[config.mk]
export PLATFORM = ihp-sg13g2
export DESIGN_NAME = fetch_queue_flat
export DESIGN_NICKNAME = d
export VERILOG_FILES = /design/src/rtl/fetch_queue_pkg.sv /design/src/rtl/fetch_queue_if.sv /design/src/rtl/fetch_queue_sync_fifo.sv /design/src/rtl/fetch_queue.sv /design/src/flat_wrapper.sv
export SDC_FILE = /design/constraint.sdc
export NUM_CORES = 1
export LEC_CHECK = 0
export ABC_AREA = 1
export BUFFER_PORTS_ARGS = -buffer_cell sg13g2_buf_2
export CELL_PAD_IN_SITES_DETAIL_PLACEMENT = 0
export CELL_PAD_IN_SITES_GLOBAL_PLACEMENT = 1
export CORE_MARGIN = 20
export CORE_UTILIZATION = 50
export DETAILED_ROUTE_END_ITERATION = 8
export PLACE_DENSITY = 0.84
export SYNTH_ARGS = -nofsm -noshare
export SYNTH_HDL_FRONTEND = slang
export SYNTH_HIERARCHICAL = 1
export SYNTH_SLANG_ARGS = --single-unit
[constraint.sdc]
create_clock -name clk -period 5.6 [get_ports clk]
set_input_delay 0.28 -clock clk [delete_from_list [all_inputs] [get_ports clk]]
set_output_delay 0.28 -clock clk [all_outputs]
set_load 0.005 [all_outputs]
[src/rtl/fetch_queue_pkg.sv]
// Shared types and constants for the instruction prefetch queue.
package fetch_queue_pkg;

    localparam int unsigned XLEN        = 32;
    localparam int unsigned INSTR_BYTES = 4;
    localparam logic [31:0] NOP_INSTRUCTION = 32'h0000_0013;

    typedef struct packed {
        logic [31:0] pc;
        logic [31:0] instruction;
    } fetch_entry_t;

    // Branch targets are forced onto a word boundary before fetching.
    function automatic logic [31:0] align_pc(input logic [31:0] addr);
        return {addr[31:2], 2'b00};
    endfunction

endpackage

[src/rtl/fetch_queue_if.sv]
// Memory-port, redirect and decode-side handshake bundle of the fetch queue.
interface fetch_queue_if
    import fetch_queue_pkg::*;
#(
    parameter int unsigned DEPTH = 4
);
    localparam int unsigned CNT_W = $clog2(DEPTH) + 1;

    logic [XLEN-1:0]  memAddress;
    logic             memReadEnable;
    logic [XLEN-1:0]  memDataIn;
    logic             memSuccess;
    logic             redirect;
    logic [XLEN-1:0]  redirectTarget;
    logic             consume;
    logic             outValid;
    logic [XLEN-1:0]  outInstruction;
    logic [XLEN-1:0]  outProgramCounter;
    logic [CNT_W-1:0] count;

    modport master (
        output memAddress, memReadEnable, outValid, outInstruction,
               outProgramCounter, count,
        input  memDataIn, memSuccess, redirect, redirectTarget, consume
    );

    modport slave (
        input  memAddress, memReadEnable, outValid, outInstruction,
               outProgramCounter, count,
        output memDataIn, memSuccess, redirect, redirectTarget, consume
    );

endinterface

[src/rtl/fetch_queue_sync_fifo.sv]
// Circular buffer with occupancy count, synchronous clear and active-low sync reset.
module fetch_queue_sync_fifo #(
    parameter int unsigned DEPTH = 4,
    parameter type         entry_t = logic [63:0]
) (
    input  logic                   clk,
    input  logic                   rst,
    input  logic                   i_clear,
    input  logic                   i_push,
    input  logic                   i_pop,
    input  entry_t                 i_data,
    output entry_t                 o_head,
    output logic [$clog2(DEPTH):0] o_count,
    output logic                   o_empty
);
    localparam int unsigned PTR_W = $clog2(DEPTH);
    localparam int unsigned CNT_W = PTR_W + 1;

    entry_t             r_mem [DEPTH];
    logic [PTR_W-1:0]   r_rd_ptr;
    logic [PTR_W-1:0]   r_wr_ptr;
    logic [CNT_W-1:0]   r_count;
    logic               w_full;
    logic               w_push;
    logic               w_pop;

    assign o_empty = (r_count == '0);
    assign w_full  = (r_count == CNT_W'(DEPTH));
    // A push into a full buffer is only legal when the head leaves the same cycle.
    assign w_push  = i_push && (!w_full || i_pop);
    assign w_pop   = i_pop && !o_empty;

    assign o_head  = r_mem[r_rd_ptr];
    assign o_count = r_count;

    always_ff @(posedge clk) begin
        if (!rst || i_clear) begin
            r_rd_ptr <= '0;
            r_wr_ptr <= '0;
            r_count  <= '0;
        end else begin
            if (w_push) r_wr_ptr <= r_wr_ptr + PTR_W'(1);
            if (w_pop)  r_rd_ptr <= r_rd_ptr + PTR_W'(1);
            case ({w_push, w_pop})
                2'b10:   r_count <= r_count + CNT_W'(1);
                2'b01:   r_count <= r_count - CNT_W'(1);
                default: r_count <= r_count;
            endcase
        end
    end

    always_ff @(posedge clk) begin
        if (rst && !i_clear && w_push) r_mem[r_wr_ptr] <= i_data;
    end

endmodule

[src/rtl/fetch_queue.sv]
// Instruction prefetch queue: owns the fetch PC, issues word fetches, buffers {pc, instr}.
// Optional zero-latency bypass of an empty queue when FETCH_QUEUE_BYPASS_EN is defined.
module fetch_queue
    import fetch_queue_pkg::*;
#(
    parameter int unsigned DEPTH    = 4,
    parameter logic [31:0] RESET_PC = 32'h0000_0000
) (
    input  logic          clk,
    input  logic          rst,
    fetch_queue_if.master bus
);
    localparam int unsigned CNT_W = $clog2(DEPTH) + 1;

    logic [31:0]      r_fetch_pc;
    logic             w_mem_req;
    logic             w_push;
    logic             w_fifo_push;
    logic             w_fifo_pop;
    logic             w_fifo_empty;
    logic [CNT_W-1:0] w_count;
    fetch_entry_t     w_new_entry;
    fetch_entry_t     w_head;
`ifdef FETCH_QUEUE_BYPASS_EN
    logic             w_bypass;
`endif

    // Request whenever there is room now or room made by this cycle's consume.
    assign w_mem_req   = rst && !bus.redirect &&
                         ((w_count < CNT_W'(DEPTH)) || bus.consume);
    assign w_push      = w_mem_req && bus.memSuccess;
    assign w_new_entry = '{pc: r_fetch_pc, instruction: bus.memDataIn};

`ifdef FETCH_QUEUE_BYPASS_EN
    // An arriving word consumed straight out of an empty queue never gets stored.
    assign w_bypass    = w_fifo_empty && w_push;
    assign w_fifo_push = w_push && !(w_bypass && bus.consume);
`else
    assign w_fifo_push = w_push;
`endif
    assign w_fifo_pop  = bus.consume && !w_fifo_empty;

    fetch_queue_sync_fifo #(
        .DEPTH   (DEPTH),
        .entry_t (fetch_entry_t)
    ) u_fifo (
        .clk     (clk),
        .rst     (rst),
        .i_clear (bus.redirect),
        .i_push  (w_fifo_push),
        .i_pop   (w_fifo_pop),
        .i_data  (w_new_entry),
        .o_head  (w_head),
        .o_count (w_count),
        .o_empty (w_fifo_empty)
    );

    // Fetch PC: reset beats redirect, redirect beats sequential advance.
    always_ff @(posedge clk) begin
        if (!rst) begin
            r_fetch_pc <= RESET_PC;
        end else if (bus.redirect) begin
            r_fetch_pc <= align_pc(bus.redirectTarget);
        end else if (w_push) begin
            r_fetch_pc <= r_fetch_pc + 32'(INSTR_BYTES);
        end
    end

    always_comb begin
        bus.outValid          = 1'b0;
        bus.outInstruction    = NOP_INSTRUCTION;
        bus.outProgramCounter = '0;
        if (!w_fifo_empty) begin
            bus.outValid          = 1'b1;
            bus.outInstruction    = w_head.instruction;
            bus.outProgramCounter = w_head.pc;
        end
`ifdef FETCH_QUEUE_BYPASS_EN
        if (w_bypass) begin
            bus.outValid          = 1'b1;
            bus.outInstruction    = bus.memDataIn;
            bus.outProgramCounter = r_fetch_pc;
        end
`endif
    end

    assign bus.memAddress    = r_fetch_pc;
    assign bus.memReadEnable = w_mem_req;
    assign bus.count         = w_count;

endmodule

[src/flat_wrapper.sv]
// flat-port wrapper written by rule: the top's interface ports become plain ports
module fetch_queue_flat import fetch_queue_pkg::*;
#(
    parameter int unsigned DEPTH    = 4,
    parameter logic [31:0] RESET_PC = 32'h0000_0000
)
  (clk, rst, bus_memAddress, bus_memReadEnable, bus_outValid, bus_outInstruction, bus_outProgramCounter, bus_count, bus_memDataIn, bus_memSuccess, bus_redirect, bus_redirectTarget, bus_consume);
  fetch_queue_if #(.DEPTH(DEPTH)) bus_i ();
  input  logic clk;
  input  logic rst;
  output wire logic [$bits(bus_i.memAddress)-1:0] bus_memAddress;
  output wire logic [$bits(bus_i.memReadEnable)-1:0] bus_memReadEnable;
  output wire logic [$bits(bus_i.outValid)-1:0] bus_outValid;
  output wire logic [$bits(bus_i.outInstruction)-1:0] bus_outInstruction;
  output wire logic [$bits(bus_i.outProgramCounter)-1:0] bus_outProgramCounter;
  output wire logic [$bits(bus_i.count)-1:0] bus_count;
  input wire logic [$bits(bus_i.memDataIn)-1:0] bus_memDataIn;
  input wire logic [$bits(bus_i.memSuccess)-1:0] bus_memSuccess;
  input wire logic [$bits(bus_i.redirect)-1:0] bus_redirect;
  input wire logic [$bits(bus_i.redirectTarget)-1:0] bus_redirectTarget;
  input wire logic [$bits(bus_i.consume)-1:0] bus_consume;
  assign bus_memAddress = bus_i.memAddress;
  assign bus_memReadEnable = bus_i.memReadEnable;
  assign bus_outValid = bus_i.outValid;
  assign bus_outInstruction = bus_i.outInstruction;
  assign bus_outProgramCounter = bus_i.outProgramCounter;
  assign bus_count = bus_i.count;
  assign bus_i.memDataIn = bus_memDataIn;
  assign bus_i.memSuccess = bus_memSuccess;
  assign bus_i.redirect = bus_redirect;
  assign bus_i.redirectTarget = bus_redirectTarget;
  assign bus_i.consume = bus_consume;
  fetch_queue #(.DEPTH(DEPTH), .RESET_PC(RESET_PC)) u_core (.clk(clk), .rst(rst), .bus(bus_i));
endmodule
==> impl_metrics.xml, run 1 <==
<?xml version="1.0" encoding="UTF-8"?>
<metrics>
  <group name="timing">
    <metric name="setup-violations-final" unit="">0</metric>
    <metric name="drv_slew" unit="">0</metric>
    <metric name="clock-skew-final" unit="ns">0.007019</metric>
    <metric name="finalCriticalPeriod" unit="ns">2.612</metric>
    <metric name="setup_repair_after_global_routing_missed_its_margin" unit="">no</metric>
    <metric name="drv_fanout" unit="">0</metric>
    <metric name="ratio_of_final_minimum_period_to_clock_period" unit="%">46.64</metric>
    <metric name="hold_viol" unit="">0</metric>
    <metric name="timing.fmax" unit="MHz">382.9</metric>
    <metric name="worstMarginPinSlew" unit="ns">0.4917</metric>
    <metric name="post-route-worst-setup-slack" unit="ns">2.988</metric>
    <metric name="slew_headroom" unit="%">80.39</metric>
    <metric name="totalNegativeSetupSlack" unit="ns">0</metric>
  </group>
  <group name="route">
    <metric name="wl" unit="microns">48570</metric>
    <metric name="detail_route.iter0.violations" unit="">446</metric>
    <metric name="dr_wl_metal4" unit="microns">538</metric>
    <metric name="detail_route.wl_per_cell" unit="microns">22.32</metric>
    <metric name="route.antenna.remaining_nets" unit="">0</metric>
    <metric name="vias" unit="">11780</metric>
    <metric name="drcViolationCount" unit="">0</metric>
    <metric name="detail_route.first_pass.iterations" unit="">4</metric>
    <metric name="routedLengthmetal2" unit="microns">25350</metric>
    <metric name="vias_per_cell" unit="">5.413</metric>
    <metric name="routed_length_on_metal3" unit="microns">22680</metric>
  </group>
  <group name="floorplanning">
    <metric name="core_rows" unit="">59</metric>
    <metric name="die-height" unit="microns">266.5</metric>
    <metric name="die-area" unit="sq mm">0.07101</metric>
    <metric name="dieWidth" unit="microns">266.5</metric>
    <metric name="floorplan.initialDensity" unit="%">50.87</metric>
    <metric name="placeableCoreArea" unit="sq mm">0.05042</metric>
    <metric name="tapCellCount" unit="">0</metric>
    <metric name="boundaryPins" unit="">170</metric>
  </group>
  <group name="clocking">
    <metric name="numCtsBuffers" unit="">46</metric>
    <metric name="hold_buffer_count_at_cts" unit="">0</metric>
    <metric name="insertion_delay" unit="ns">0.31</metric>
    <metric name="maximum_root_to_sink_buffer_count" unit="">3</metric>
    <metric name="cts_sinks" unit="">295</metric>
    <metric name="cts_setup_buffers" unit="">0</metric>
    <metric name="clk_pin_slew" unit="ns">0.02</metric>
    <metric name="cts-resized-gates" unit="">0</metric>
    <metric name="cts.root.buffer_cell" unit="">sg13g2_buf_8</metric>
    <metric name="cts_tree" unit="">built</metric>
    <metric name="htree_levels" unit="">3</metric>
  </group>
  <group name="synthesis">
    <metric name="synth_area_per_inst" unit="sq um">15.83</metric>
    <metric name="most_numerous_cell_in_the_yosys_netlist" unit="">sg13g2_nand2_1</metric>
    <metric name="synth.top_cell.area_share" unit="%">56.35</metric>
    <metric name="post_synth_main_area_contributors" unit="">sg13g2_dfrbpq_1 (56%), sg13g2_nand2_1 (12%), sg13g2_o21ai_1 (9.2%)</metric>
    <metric name="synth.ff_latch_count" unit="">295</metric>
    <metric name="ys_warn_count" unit="">5</metric>
    <metric name="synth_sequential_area_ratio" unit="%">56.35</metric>
    <metric name="ys_dominant_reg_cell" unit="">sg13g2_dfrbpq_1</metric>
    <metric name="netlist.top_cell.by_area" unit="">sg13g2_dfrbpq_1</metric>
    <metric name="synth_common_cells" unit="">sg13g2_nand2_1 (424), sg13g2_dfrbpq_1 (295), sg13g2_o21ai_1 (259)</metric>
    <metric name="syn_area" unit="sq mm">0.02565</metric>
    <metric name="synth_cells" unit="">1620</metric>
    <metric name="post_synth_num_cell_types" unit="">28</metric>
  </group>
  <group name="grt">
    <metric name="grtUsageTotal" unit="%">8.872</metric>
    <metric name="grt_start_max_net_pins" unit="">9</metric>
    <metric name="grt_pass1_vias" unit="">12370</metric>
    <metric name="grt_overflow_total" unit="">0</metric>
    <metric name="grt_first_pass_wirelength" unit="microns">77680</metric>
    <metric name="antenna_violations_before_repair" unit="">0</metric>
  </group>
  <group name="power">
    <metric name="leakagePower" unit="nW">1342</metric>
    <metric name="ir_worst_vdd" unit="mV">4.029</metric>
    <metric name="power.density" unit="mW/mm^2">161.0</metric>
  </group>
  <group name="critical_path">
    <metric name="required" unit="ns">5.78</metric>
    <metric name="worst_path_most_repeated_cell" unit="">sg13g2_nor3_2</metric>
    <metric name="path_cells" unit="">nand3_1 &gt; nor3_2 &gt; nand4_1 &gt; nor3_2 &gt; nand4_1 &gt; nor3_2 &gt; nand4_1 &gt; nor3_2 &gt; nand3_1 &gt; nand2b_1 &gt; nand3_1 &gt; a21oi_1</metric>
    <metric name="worst_r2r_startpoint" unit="">u_core/bus.memAddress[2]</metric>
    <metric name="cp_num_buf_inv" unit="">0</metric>
    <metric name="worst-endpoint-arrival" unit="ns">2.79</metric>
    <metric name="critical_path.endpoint_type" unit="">register</metric>
    <metric name="cp_slowest_stage_delay" unit="ns">0.31</metric>
    <metric name="top_family_by_delay_on_critical_path" unit="">simple AND/OR/NAND/NOR gates</metric>
    <metric name="startpoint_type" unit="">register</metric>
    <metric name="slowest_stage" unit="">sg13g2_nand4_1</metric>
    <metric name="crit_path_max_fanout" unit="">6</metric>
    <metric name="critical_path_class" unit="">reg -&gt; reg</metric>
    <metric name="crit_path_start" unit="">u_core/bus.memAddress[2]</metric>
  </group>
  <group name="place">
    <metric name="finalWeightedCongestion" unit="">0.5439</metric>
    <metric name="place.port_buffers" unit="">165</metric>
    <metric name="placement.setup.worst_slack" unit="ns">2.900</metric>
    <metric name="detailed_place_hpwl" unit="microns">37740</metric>
  </group>
  <group name="status">
    <metric name="status" unit="">finished clean</metric>
  </group>
  <group name="final_layout">
    <metric name="post_route_cells_drive_above_1_share" unit="%">10.29</metric>
    <metric name="antenna_cells" unit="">0</metric>
    <metric name="syn2layout_area_growth" unit="%">22.23</metric>
    <metric name="utilization" unit="%">62.18</metric>
    <metric name="final_net_count" unit="">2243</metric>
  </group>
  <group name="flow_run">
    <metric name="max_cap_violations" unit="">0</metric>
  </group>
  <group name="hold_path">
    <metric name="worst_hold_startpoint" unit="">bus_redirectTarget[3]</metric>
    <metric name="worst_hold_path_type" unit="">in -&gt; reg</metric>
  </group>
</metrics>
cells in the final DEF, fill, tap and decap left out, types with 2 or more instances in the layout:
cell,synthesis,layout
sg13g2_tielo,1,4
sg13g2_a221oi_1,2,2
sg13g2_nor3_2,5,5
sg13g2_xnor2_1,5,5
sg13g2_nor2b_1,65,65
sg13g2_dfrbpq_1,295,295
sg13g2_buf_8,1,9
sg13g2_nand2b_1,16,16
sg13g2_buf_2,22,165
sg13g2_o21ai_1,259,259
sg13g2_buf_16,0,40
sg13g2_nor3_1,5,5
sg13g2_a22oi_1,91,91
sg13g2_a21oi_1,164,164
sg13g2_nand4_1,7,7
sg13g2_inv_1,100,101
sg13g2_nand3_1,32,32
sg13g2_tiehi,2,295
sg13g2_nor2_1,17,17
sg13g2_nand2_1,424,424
sg13g2_buf_1,66,168
layer usage:
layer | vias to the layer above | track usage (%) | part of all wire (%)
Metal1 | 6462 | - | -
Metal2 | 5204 | 21.05 | 52
Metal5 | - | 0 | 0.014
Metal4 | 2 | 0.01810 | 1.1
Metal3 | 110 | 15.01 | 47
layout make-up:
class,count,area [sq um]
Clock buffer,49,2027
Clock inverter,1,5.443
Fill cell,2676,19070
Inverter,102,562.5
Multi-Input combinational cell,1097,9417
Sequential cell,295,14450
Tie cell,299,2170
Timing Repair Buffer,333,2716
worst reg2reg max path: cells and delay by family (launching register included):
family             cells  stage delay (ns)
DFF                    1             0.23
AOI/OAI and AO/OA      1             0.08
and+or+nand+nor       11             2.17
flip-flops by register name, summed over array words and instances, names as in the netlist, named ones only:
| signal | count |
|---|---|
| u_core/bus.memAddress | 30 |
| u_core/u_fifo/o_count | 3 |
| u_core/u_fifo/r_mem | 256 |
| u_core/u_fifo/r_rd_ptr | 2 |
| u_core/u_fifo/r_wr_ptr | 2 |
where the power goes:
part,total [W],switching [W],internal [W]
Clock,0.00176,0.000605,0.00115
Sequential,0.00304,0.0000412,0.00299
Combinational,0.000253,0.000135,0.000118
path summary, 6_finish.rpt:
path	to	slack (ns)	depth (start not counted)
min reg2reg	u_core/u_fifo/r_mem[2][1]	0.28	2
max reg2reg	u_core/bus.memAddress[31]	2.99	12
max	u_core/bus.memAddress[31]	2.99	12
min	u_core/bus.memAddress[3]	0.19	3
cell families after synthesis:
group	count (synthesis)	share of synthesized area, %
other cells	3	0.08490
flops	295	56.35
buf+inv	225	6.856
simple gates	576	17.50
compound gates	516	18.93
xor+xnor	5	0.2830
metrics by stage:
| stage | std cells | total power, W | cell area (sq um) | hold slack [ns] |
|---|---|---|---|---|
| after floorplan | 1916 | 0.003225 | 27800 | 0.2676 |
| after global routing | 2176 | 0.005179 | 31350 | 0.1512 |
| after global placement | 2126 | 0.003302 | 29320 | 0.2772 |
| final | 2176 | 0.005047 | 31350 | 0.1869 |
| after CTS | 2176 | 0.005064 | 31350 | 0.1564 |
| after detailed placement | 2126 | 0.003308 | 29320 | 0.2811 |
Power figures use the tool's default switching activity.
==> inputs of run 2 (changes only) <==
--- a/config.mk
+++ b/config.mk
@@ -10,9 +10,9 @@
 export CELL_PAD_IN_SITES_DETAIL_PLACEMENT = 0
 export CELL_PAD_IN_SITES_GLOBAL_PLACEMENT = 1
 export CORE_MARGIN = 20
-export CORE_UTILIZATION = 50
+export CORE_UTILIZATION = 47
 export DETAILED_ROUTE_END_ITERATION = 8
-export PLACE_DENSITY = 0.84
+export PLACE_DENSITY = 0.8
 export SYNTH_ARGS = -nofsm -noshare
 export SYNTH_HDL_FRONTEND = slang
 export SYNTH_HIERARCHICAL = 1
==> constraint.sdc (replaced) <==
create_clock -name clk -period 2.7 [get_ports clk]
set_input_delay 0.135 -clock clk [delete_from_list [all_inputs] [get_ports clk]]
set_output_delay 0.135 -clock clk [all_outputs]
set_load 0.005 [all_outputs]
==> run 2 against run 1 <==
Non-clock buffer count increased by 19. Fmax up 16%. Worst hold slack worse by 0.13 ns. Combinational power up 110%. Critical endpoint is now u_core/bus.memAddress[28]. Clock skew hardly changed. Via count rose by 1.3%. Core utilization down 3.5 points. Sequential power is 110% higher.
==> impl_metrics.xml, run 2 (synthesis results as in run 1) <==
<?xml version="1.0" encoding="UTF-8"?>
<metrics>
  <group name="status">
    <metric name="status" unit="">finished clean</metric>
  </group>
  <group name="final_layout">
    <metric name="post_route_cells_drive_above_1_share" unit="%">10.71</metric>
    <metric name="final_net_count" unit="">2262</metric>
    <metric name="layout.cells.most_common_list" unit="">sg13g2_nand2_1 (424), sg13g2_dfrbpq_1 (295), sg13g2_tiehi (295), sg13g2_o21ai_1 (259), sg13g2_buf_1 (175)</metric>
    <metric name="stdcell_area" unit="sq mm">0.03154</metric>
    <metric name="commonest_non_fill_non_tap_cell_in_the_layout" unit="">sg13g2_nand2_1</metric>
    <metric name="antenna_cells" unit="">0</metric>
    <metric name="register_ranked_first_by_flip_flop_count" unit="">u_core/u_fifo/r_mem</metric>
    <metric name="syn2layout_area_growth" unit="%">22.98</metric>
    <metric name="number_of_flip_flops_under_the_largest_register_name" unit="">256</metric>
  </group>
  <group name="critical_path">
    <metric name="path_cells" unit="">nand3_1 &gt; nor3_2 &gt; nand4_1 &gt; nor3_2 &gt; nand4_1 &gt; nor3_2 &gt; nand4_1 &gt; nor3_2 &gt; nand2_1 &gt; nand2b_1 &gt; nand3_1 &gt; a21oi_1</metric>
    <metric name="cp_slowest_stage_delay" unit="ns">0.25</metric>
    <metric name="slowest_stage" unit="">sg13g2_dfrbpq_1</metric>
    <metric name="required" unit="ns">2.88</metric>
    <metric name="critical_path_class" unit="">reg -&gt; reg</metric>
    <metric name="worst-endpoint-arrival" unit="ns">2.43</metric>
    <metric name="crit_path_start" unit="">u_core/bus.memAddress[2]</metric>
    <metric name="cp_num_buf_inv" unit="">0</metric>
    <metric name="top_family_by_delay_on_critical_path" unit="">simple AND/OR/NAND/NOR gates</metric>
    <metric name="critical_path.endpoint_type" unit="">register</metric>
    <metric name="worst_r2r_startpoint" unit="">u_core/bus.memAddress[2]</metric>
    <metric name="worst_path_most_repeated_cell" unit="">sg13g2_nor3_2</metric>
    <metric name="startpoint_type" unit="">register</metric>
    <metric name="crit_path_max_fanout" unit="">6</metric>
  </group>
  <group name="timing">
    <metric name="timing.fmax" unit="MHz">444.8</metric>
    <metric name="worstMarginPinSlew" unit="ns">0.3746</metric>
    <metric name="drv_slew" unit="">0</metric>
    <metric name="clock-skew-final" unit="ns">0.006580</metric>
    <metric name="hold_viol" unit="">0</metric>
    <metric name="totalNegativeSetupSlack" unit="ns">0</metric>
    <metric name="setup_repair_after_global_routing_missed_its_margin" unit="">no</metric>
    <metric name="ratio_of_final_minimum_period_to_clock_period" unit="%">83.27</metric>
    <metric name="slew_headroom" unit="%">85.06</metric>
    <metric name="finalCriticalPeriod" unit="ns">2.248</metric>
    <metric name="setup-violations-final" unit="">0</metric>
    <metric name="drv_fanout" unit="">0</metric>
  </group>
  <group name="power">
    <metric name="ir_worst_vdd" unit="mV">24.23</metric>
    <metric name="power.density" unit="mW/mm^2">332.4</metric>
    <metric name="leakagePower" unit="nW">1543</metric>
  </group>
  <group name="route">
    <metric name="drcViolationCount" unit="">0</metric>
    <metric name="vias_per_cell" unit="">5.436</metric>
    <metric name="detail_route.first_pass.iterations" unit="">5</metric>
    <metric name="vias" unit="">11930</metric>
    <metric name="detail_route.wl_per_cell" unit="microns">22.98</metric>
    <metric name="wl" unit="microns">50430</metric>
    <metric name="route.antenna.remaining_nets" unit="">0</metric>
    <metric name="detail_route.iter0.violations" unit="">516</metric>
  </group>
  <group name="clocking">
    <metric name="numCtsBuffers" unit="">46</metric>
    <metric name="insertion_delay" unit="ns">0.30</metric>
    <metric name="clk_pin_slew" unit="ns">0.02</metric>
    <metric name="cts-resized-gates" unit="">0</metric>
    <metric name="htree_levels" unit="">3</metric>
    <metric name="cts_tree" unit="">built</metric>
    <metric name="maximum_root_to_sink_buffer_count" unit="">3</metric>
    <metric name="cts_setup_buffers" unit="">0</metric>
    <metric name="cts.root.buffer_cell" unit="">sg13g2_buf_8</metric>
    <metric name="cts_sinks" unit="">295</metric>
  </group>
  <group name="place">
    <metric name="detailed_place_hpwl" unit="microns">39200</metric>
    <metric name="dpl-instance-area" unit="sq mm">0.02949</metric>
    <metric name="place.port_buffers" unit="">165</metric>
    <metric name="finalWeightedCongestion" unit="">0.5379</metric>
  </group>
  <group name="grt">
    <metric name="grt_overflow_total" unit="">0</metric>
    <metric name="grtUsageTotal" unit="%">8.749</metric>
    <metric name="grt_pass1_vias" unit="">12370</metric>
    <metric name="antenna_violations_before_repair" unit="">0</metric>
    <metric name="grt_start_max_net_pins" unit="">9</metric>
    <metric name="grt_first_pass_wirelength" unit="microns">80190</metric>
  </group>
  <group name="floorplanning">
    <metric name="die-area" unit="sq mm">0.07486</metric>
    <metric name="floorplan.initialDensity" unit="%">47.68</metric>
    <metric name="tapCellCount" unit="">0</metric>
    <metric name="core_rows" unit="">61</metric>
    <metric name="boundaryPins" unit="">170</metric>
    <metric name="dieWidth" unit="microns">273.6</metric>
    <metric name="placeableCoreArea" unit="sq mm">0.05379</metric>
    <metric name="die-height" unit="microns">273.6</metric>
  </group>
  <group name="hold_path">
    <metric name="worst_hold_startpoint" unit="">bus_redirectTarget[6]</metric>
    <metric name="worst_hold_path_type" unit="">in -&gt; reg</metric>
  </group>
  <group name="flow_run">
    <metric name="max_cap_violations" unit="">0</metric>
  </group>
</metrics>
[run 2: cell count changes in the layout (fill, tap and decap cells not counted)]
cell	delta
sg13g2_dlygate4sd3_1	+1
sg13g2_buf_4	+5
sg13g2_buf_1	+7
sg13g2_buf_2	+6
[run 2: worst paths after layout]
check	to	slack, ns	cells after the start
hold / removal	u_core/bus.memAddress[6]	0.06	3
hold reg to reg	u_core/u_fifo/r_mem[3][3]	0.29	2
setup reg to reg	u_core/bus.memAddress[28]	0.45	12
setup / recovery	u_core/bus.memAddress[28]	0.45	12
[run 2: area by class of cell]
class                   count  area [sq um]
repair buffers            352          2910
inverters                 102         562.5
fillers                  2932         22250
multi-input cells        1097          9417
clock buffers              49          2027
flip-flops and latches    295         14450
clock inverters             1         5.443
tie cells                 299          2170
[run 2: tightest hold or removal path: cells and delay by family]
kind                   cells  cell delay, ns
buffers and inverters      1            0.05
AND/OR/NAND/NOR            1            0.05
AO/OA/AOI/OAI              1            0.07
[run 2: where the power goes]
| part | switching [W] | internal [W] | total [W] |
|---|---|---|---|
| sequential | 0.0000860 | 0.00621 | 0.00630 |
| clock | 0.00127 | 0.00239 | 0.00366 |
| combinational | 0.000286 | 0.000245 | 0.000532 |
| total | 0.00164 | 0.00885 | 0.0105 |
[run 2: layer usage]
metal	up-vias	track usage, %	wire, microns
Metal2	5240	20.98	26080
Metal5	-	0	0
Metal1	6501	-	-
Metal4	0	0	1101
Metal3	191	14.65	23260
[run 2: per-stage QoR]
stage / instances / util, % / power [W] / worst slack [ns] / hold WS, ns
after floorplan: 1916 / - / 0.006689 / 0.6520 / 0.2538
after global placement: 2143 / 54.82 / 0.006853 / 0.5336 / 0.2773
after detailed placement: 2144 / 54.83 / 0.006870 / 0.4292 / 0.2817
after CTS: 2195 / 58.64 / 0.01053 / 0.4518 / 0.03210
after global routing: 2195 / 58.64 / 0.01077 / 0.1286 / 0.02036
final: 2195 / 58.64 / 0.01049 / 0.4518 / 0.05965
[run 2: timing repair]
item / 4_1_cts / 5_1_grt
hold buffers: 1 / 0
setup endpoints to repair: 0 / 0
endpoints found under the hold margin: 1 / 0
==> inputs of run 3 (changes only) <==
==> constraint.sdc (replaced) <==
create_clock -name clk -period 2.25 [get_ports clk]
set_input_delay 0.1125 -clock clk [delete_from_list [all_inputs] [get_ports clk]]
set_output_delay 0.1125 -clock clk [all_outputs]
set_load 0.005 [all_outputs]
==> run 3 against run 2 <==
First-iteration DRC count is 0.78% higher. Via count is 1.6% higher. Largest cell class unchanged. Largest power group unchanged. Clock power increased by 20%. Combinational power is 20% higher. Sequential cell count stayed put.
==> impl_metrics.xml, run 3 (synthesis results as in run 1) <==
<?xml version="1.0" encoding="UTF-8"?>
<metrics>
  <group name="grt">
    <metric name="grt_start_max_net_pins" unit="">9</metric>
    <metric name="grt_overflow_total" unit="">0</metric>
    <metric name="grt_pass1_vias" unit="">12740</metric>
    <metric name="grtUsageTotal" unit="%">8.685</metric>
    <metric name="grt_first_pass_wirelength" unit="microns">79940</metric>
    <metric name="antenna_violations_before_repair" unit="">0</metric>
  </group>
  <group name="critical_path">
    <metric name="cp_slowest_stage_delay" unit="ns">0.24</metric>
    <metric name="cp_num_buf_inv" unit="">0</metric>
    <metric name="crit_path_max_fanout" unit="">6</metric>
    <metric name="critical_path.endpoint_type" unit="">register</metric>
    <metric name="critical_path_class" unit="">reg -&gt; reg</metric>
    <metric name="worst-endpoint-arrival" unit="ns">2.28</metric>
    <metric name="worst_path_most_repeated_cell" unit="">sg13g2_nor3_2</metric>
    <metric name="slowest_stage" unit="">sg13g2_nor3_2</metric>
    <metric name="path_cells" unit="">nand3_1 &gt; nor3_2 &gt; nand4_1 &gt; nor3_2 &gt; nand4_1 &gt; nor3_2 &gt; nand4_1 &gt; nor3_2 &gt; nand3_1 &gt; nand2b_1 &gt; nand3_1 &gt; a21oi_1</metric>
    <metric name="startpoint_type" unit="">register</metric>
    <metric name="required" unit="ns">2.43</metric>
    <metric name="top_family_by_delay_on_critical_path" unit="">simple AND/OR/NAND/NOR gates</metric>
  </group>
  <group name="timing">
    <metric name="fin_worst_hold_slack" unit="ns">0.03810</metric>
    <metric name="slew_headroom" unit="%">85.75</metric>
    <metric name="totalNegativeSetupSlack" unit="ns">0</metric>
    <metric name="timing.fmax" unit="MHz">475.2</metric>
    <metric name="hold_viol" unit="">0</metric>
    <metric name="drv_slew" unit="">0</metric>
    <metric name="setup-violations-final" unit="">0</metric>
    <metric name="ratio_of_final_minimum_period_to_clock_period" unit="%">93.53</metric>
    <metric name="worstMarginPinSlew" unit="ns">0.3572</metric>
    <metric name="clock-skew-final" unit="ns">0.009105</metric>
    <metric name="finalCriticalPeriod" unit="ns">2.104</metric>
    <metric name="drv_fanout" unit="">0</metric>
  </group>
  <group name="place">
    <metric name="dpl-instance-area" unit="sq mm">0.02970</metric>
    <metric name="place.port_buffers" unit="">165</metric>
    <metric name="finalWeightedCongestion" unit="">0.5386</metric>
    <metric name="detailed_place_hpwl" unit="microns">39360</metric>
  </group>
  <group name="clocking">
    <metric name="maximum_root_to_sink_buffer_count" unit="">3</metric>
    <metric name="cts_sinks" unit="">295</metric>
    <metric name="cts_tree" unit="">built</metric>
    <metric name="insertion_delay" unit="ns">0.31</metric>
    <metric name="htree_levels" unit="">3</metric>
    <metric name="clk_pin_slew" unit="ns">0.03</metric>
    <metric name="cts.root.buffer_cell" unit="">sg13g2_buf_8</metric>
    <metric name="numCtsBuffers" unit="">46</metric>
  </group>
  <group name="final_layout">
    <metric name="ff_latch_area" unit="sq mm">0.01446</metric>
    <metric name="layout.cells.most_common_list" unit="">sg13g2_nand2_1 (422), sg13g2_tiehi (295), sg13g2_dfrbpq_1 (292), sg13g2_o21ai_1 (259), sg13g2_buf_1 (183)</metric>
    <metric name="final_net_count" unit="">2289</metric>
    <metric name="stdcell_area" unit="sq mm">0.03185</metric>
    <metric name="number_of_flip_flops_under_the_largest_register_name" unit="">256</metric>
    <metric name="register_ranked_first_by_flip_flop_count" unit="">u_core/u_fifo/r_mem</metric>
    <metric name="commonest_non_fill_non_tap_cell_in_the_layout" unit="">sg13g2_nand2_1</metric>
    <metric name="utilization" unit="%">59.22</metric>
    <metric name="antenna_cells" unit="">0</metric>
    <metric name="syn2layout_area_growth" unit="%">24.19</metric>
    <metric name="fillers" unit="">2980</metric>
    <metric name="post_route_cells_drive_above_1_share" unit="%">11.66</metric>
    <metric name="multiInputGateArea" unit="sq mm">0.009424</metric>
  </group>
  <group name="route">
    <metric name="wl" unit="microns">50310</metric>
    <metric name="route.antenna.remaining_nets" unit="">0</metric>
    <metric name="drcViolationCount" unit="">0</metric>
    <metric name="vias_per_cell" unit="">5.456</metric>
    <metric name="detail_route.wl_per_cell" unit="microns">22.64</metric>
    <metric name="detail_route.first_pass.iterations" unit="">4</metric>
    <metric name="detail_route.iter0.violations" unit="">520</metric>
    <metric name="vias" unit="">12120</metric>
  </group>
  <group name="floorplanning">
    <metric name="tapCellCount" unit="">0</metric>
    <metric name="placeableCoreArea" unit="sq mm">0.05379</metric>
    <metric name="die-area" unit="sq mm">0.07486</metric>
    <metric name="dieWidth" unit="microns">273.6</metric>
    <metric name="core_rows" unit="">61</metric>
    <metric name="floorplan.initialDensity" unit="%">47.68</metric>
    <metric name="boundaryPins" unit="">170</metric>
    <metric name="die-height" unit="microns">273.6</metric>
  </group>
  <group name="power">
    <metric name="ir_worst_vdd" unit="mV">11.73</metric>
    <metric name="leakagePower" unit="nW">1519</metric>
    <metric name="power.density" unit="mW/mm^2">394.7</metric>
  </group>
  <group name="hold_path">
    <metric name="worst_hold_path_type" unit="">in -&gt; reg</metric>
  </group>
  <group name="flow_run">
    <metric name="max_cap_violations" unit="">0</metric>
  </group>
  <group name="status">
    <metric name="status" unit="">finished clean</metric>
  </group>
</metrics>
==> run 3: report_power, final <==
| part | internal, W | switching, W | total (W) |
|---|---|---|---|
| clock | 0.00287 | 0.00151 | 0.00438 |
| sequential | 0.00745 | 0.000103 | 0.00756 |
| combinational | 0.000297 | 0.000342 | 0.000640 |
==> run 3: area by class of cell <==
class	instances	area share (%)
clock inverter	1	0.01709
clock buffer	49	6.362
multi-input combinational	1097	29.59
timing repair buffer	379	10.07
sequential	295	45.39
tie	299	6.812
inverter	102	1.766
==> run 3: layer usage <==
layer / up-vias / wire length, microns / part of all wire, % / track usage [%]
Metal1: 6566 / - / - / -
Metal2: 5420 / 26010 / 52 / 20.21
Metal3: 135 / 23480 / 47 / 14.89
Metal4: 3 / 810 / 1.6 / 0.1710
Metal5: - / 9 / 0.018 / 0
==> run 3: what timing repair did <==
| action | 4_1_cts | 5_1_grt |
|---|---|---|
| hold buffers | 1 | 0 |
| gates resized for setup | 0 | 5 |
| endpoints found under the hold margin | 1 | 0 |
| setup buffers | 0 | 13 |
| setup endpoints to repair | 0 | 6 |
==> run 3: worst paths after layout <==
check	endpoint	cells after the start	slack, ns	startpoint
worst max register to register	u_core/bus.memAddress[31]	12	0.15	u_core/bus.memAddress[4]
worst min-delay path	u_core/bus.memAddress[5]	3	0.04	bus_redirectTarget[5]
worst max-delay path	u_core/bus.memAddress[31]	12	0.15	u_core/bus.memAddress[4]
worst min register to register	u_core/u_fifo/r_mem[2][8]	2	0.29	u_core/u_fifo/r_mem[2][8]
==> run 3: per-stage QoR <==
stage          worst slack [ns]  std cells  power (W)
6_report                 0.1456       2222    0.01257
5_1_grt               -0.006279       2222    0.01292
4_1_cts                  0.1025       2209    0.01263
3_5_place_dp             0.1245       2158   0.008247
3_3_place_gp             0.2148       2157   0.008230
2_1_floorplan            0.2020       1916   0.008027
==> run 3: worst min-delay path, delay by kind of cell <==
family          cells  cell delay [ns]
compound gates      1             0.07
buf+inv             1             0.05
simple gates        1             0.04
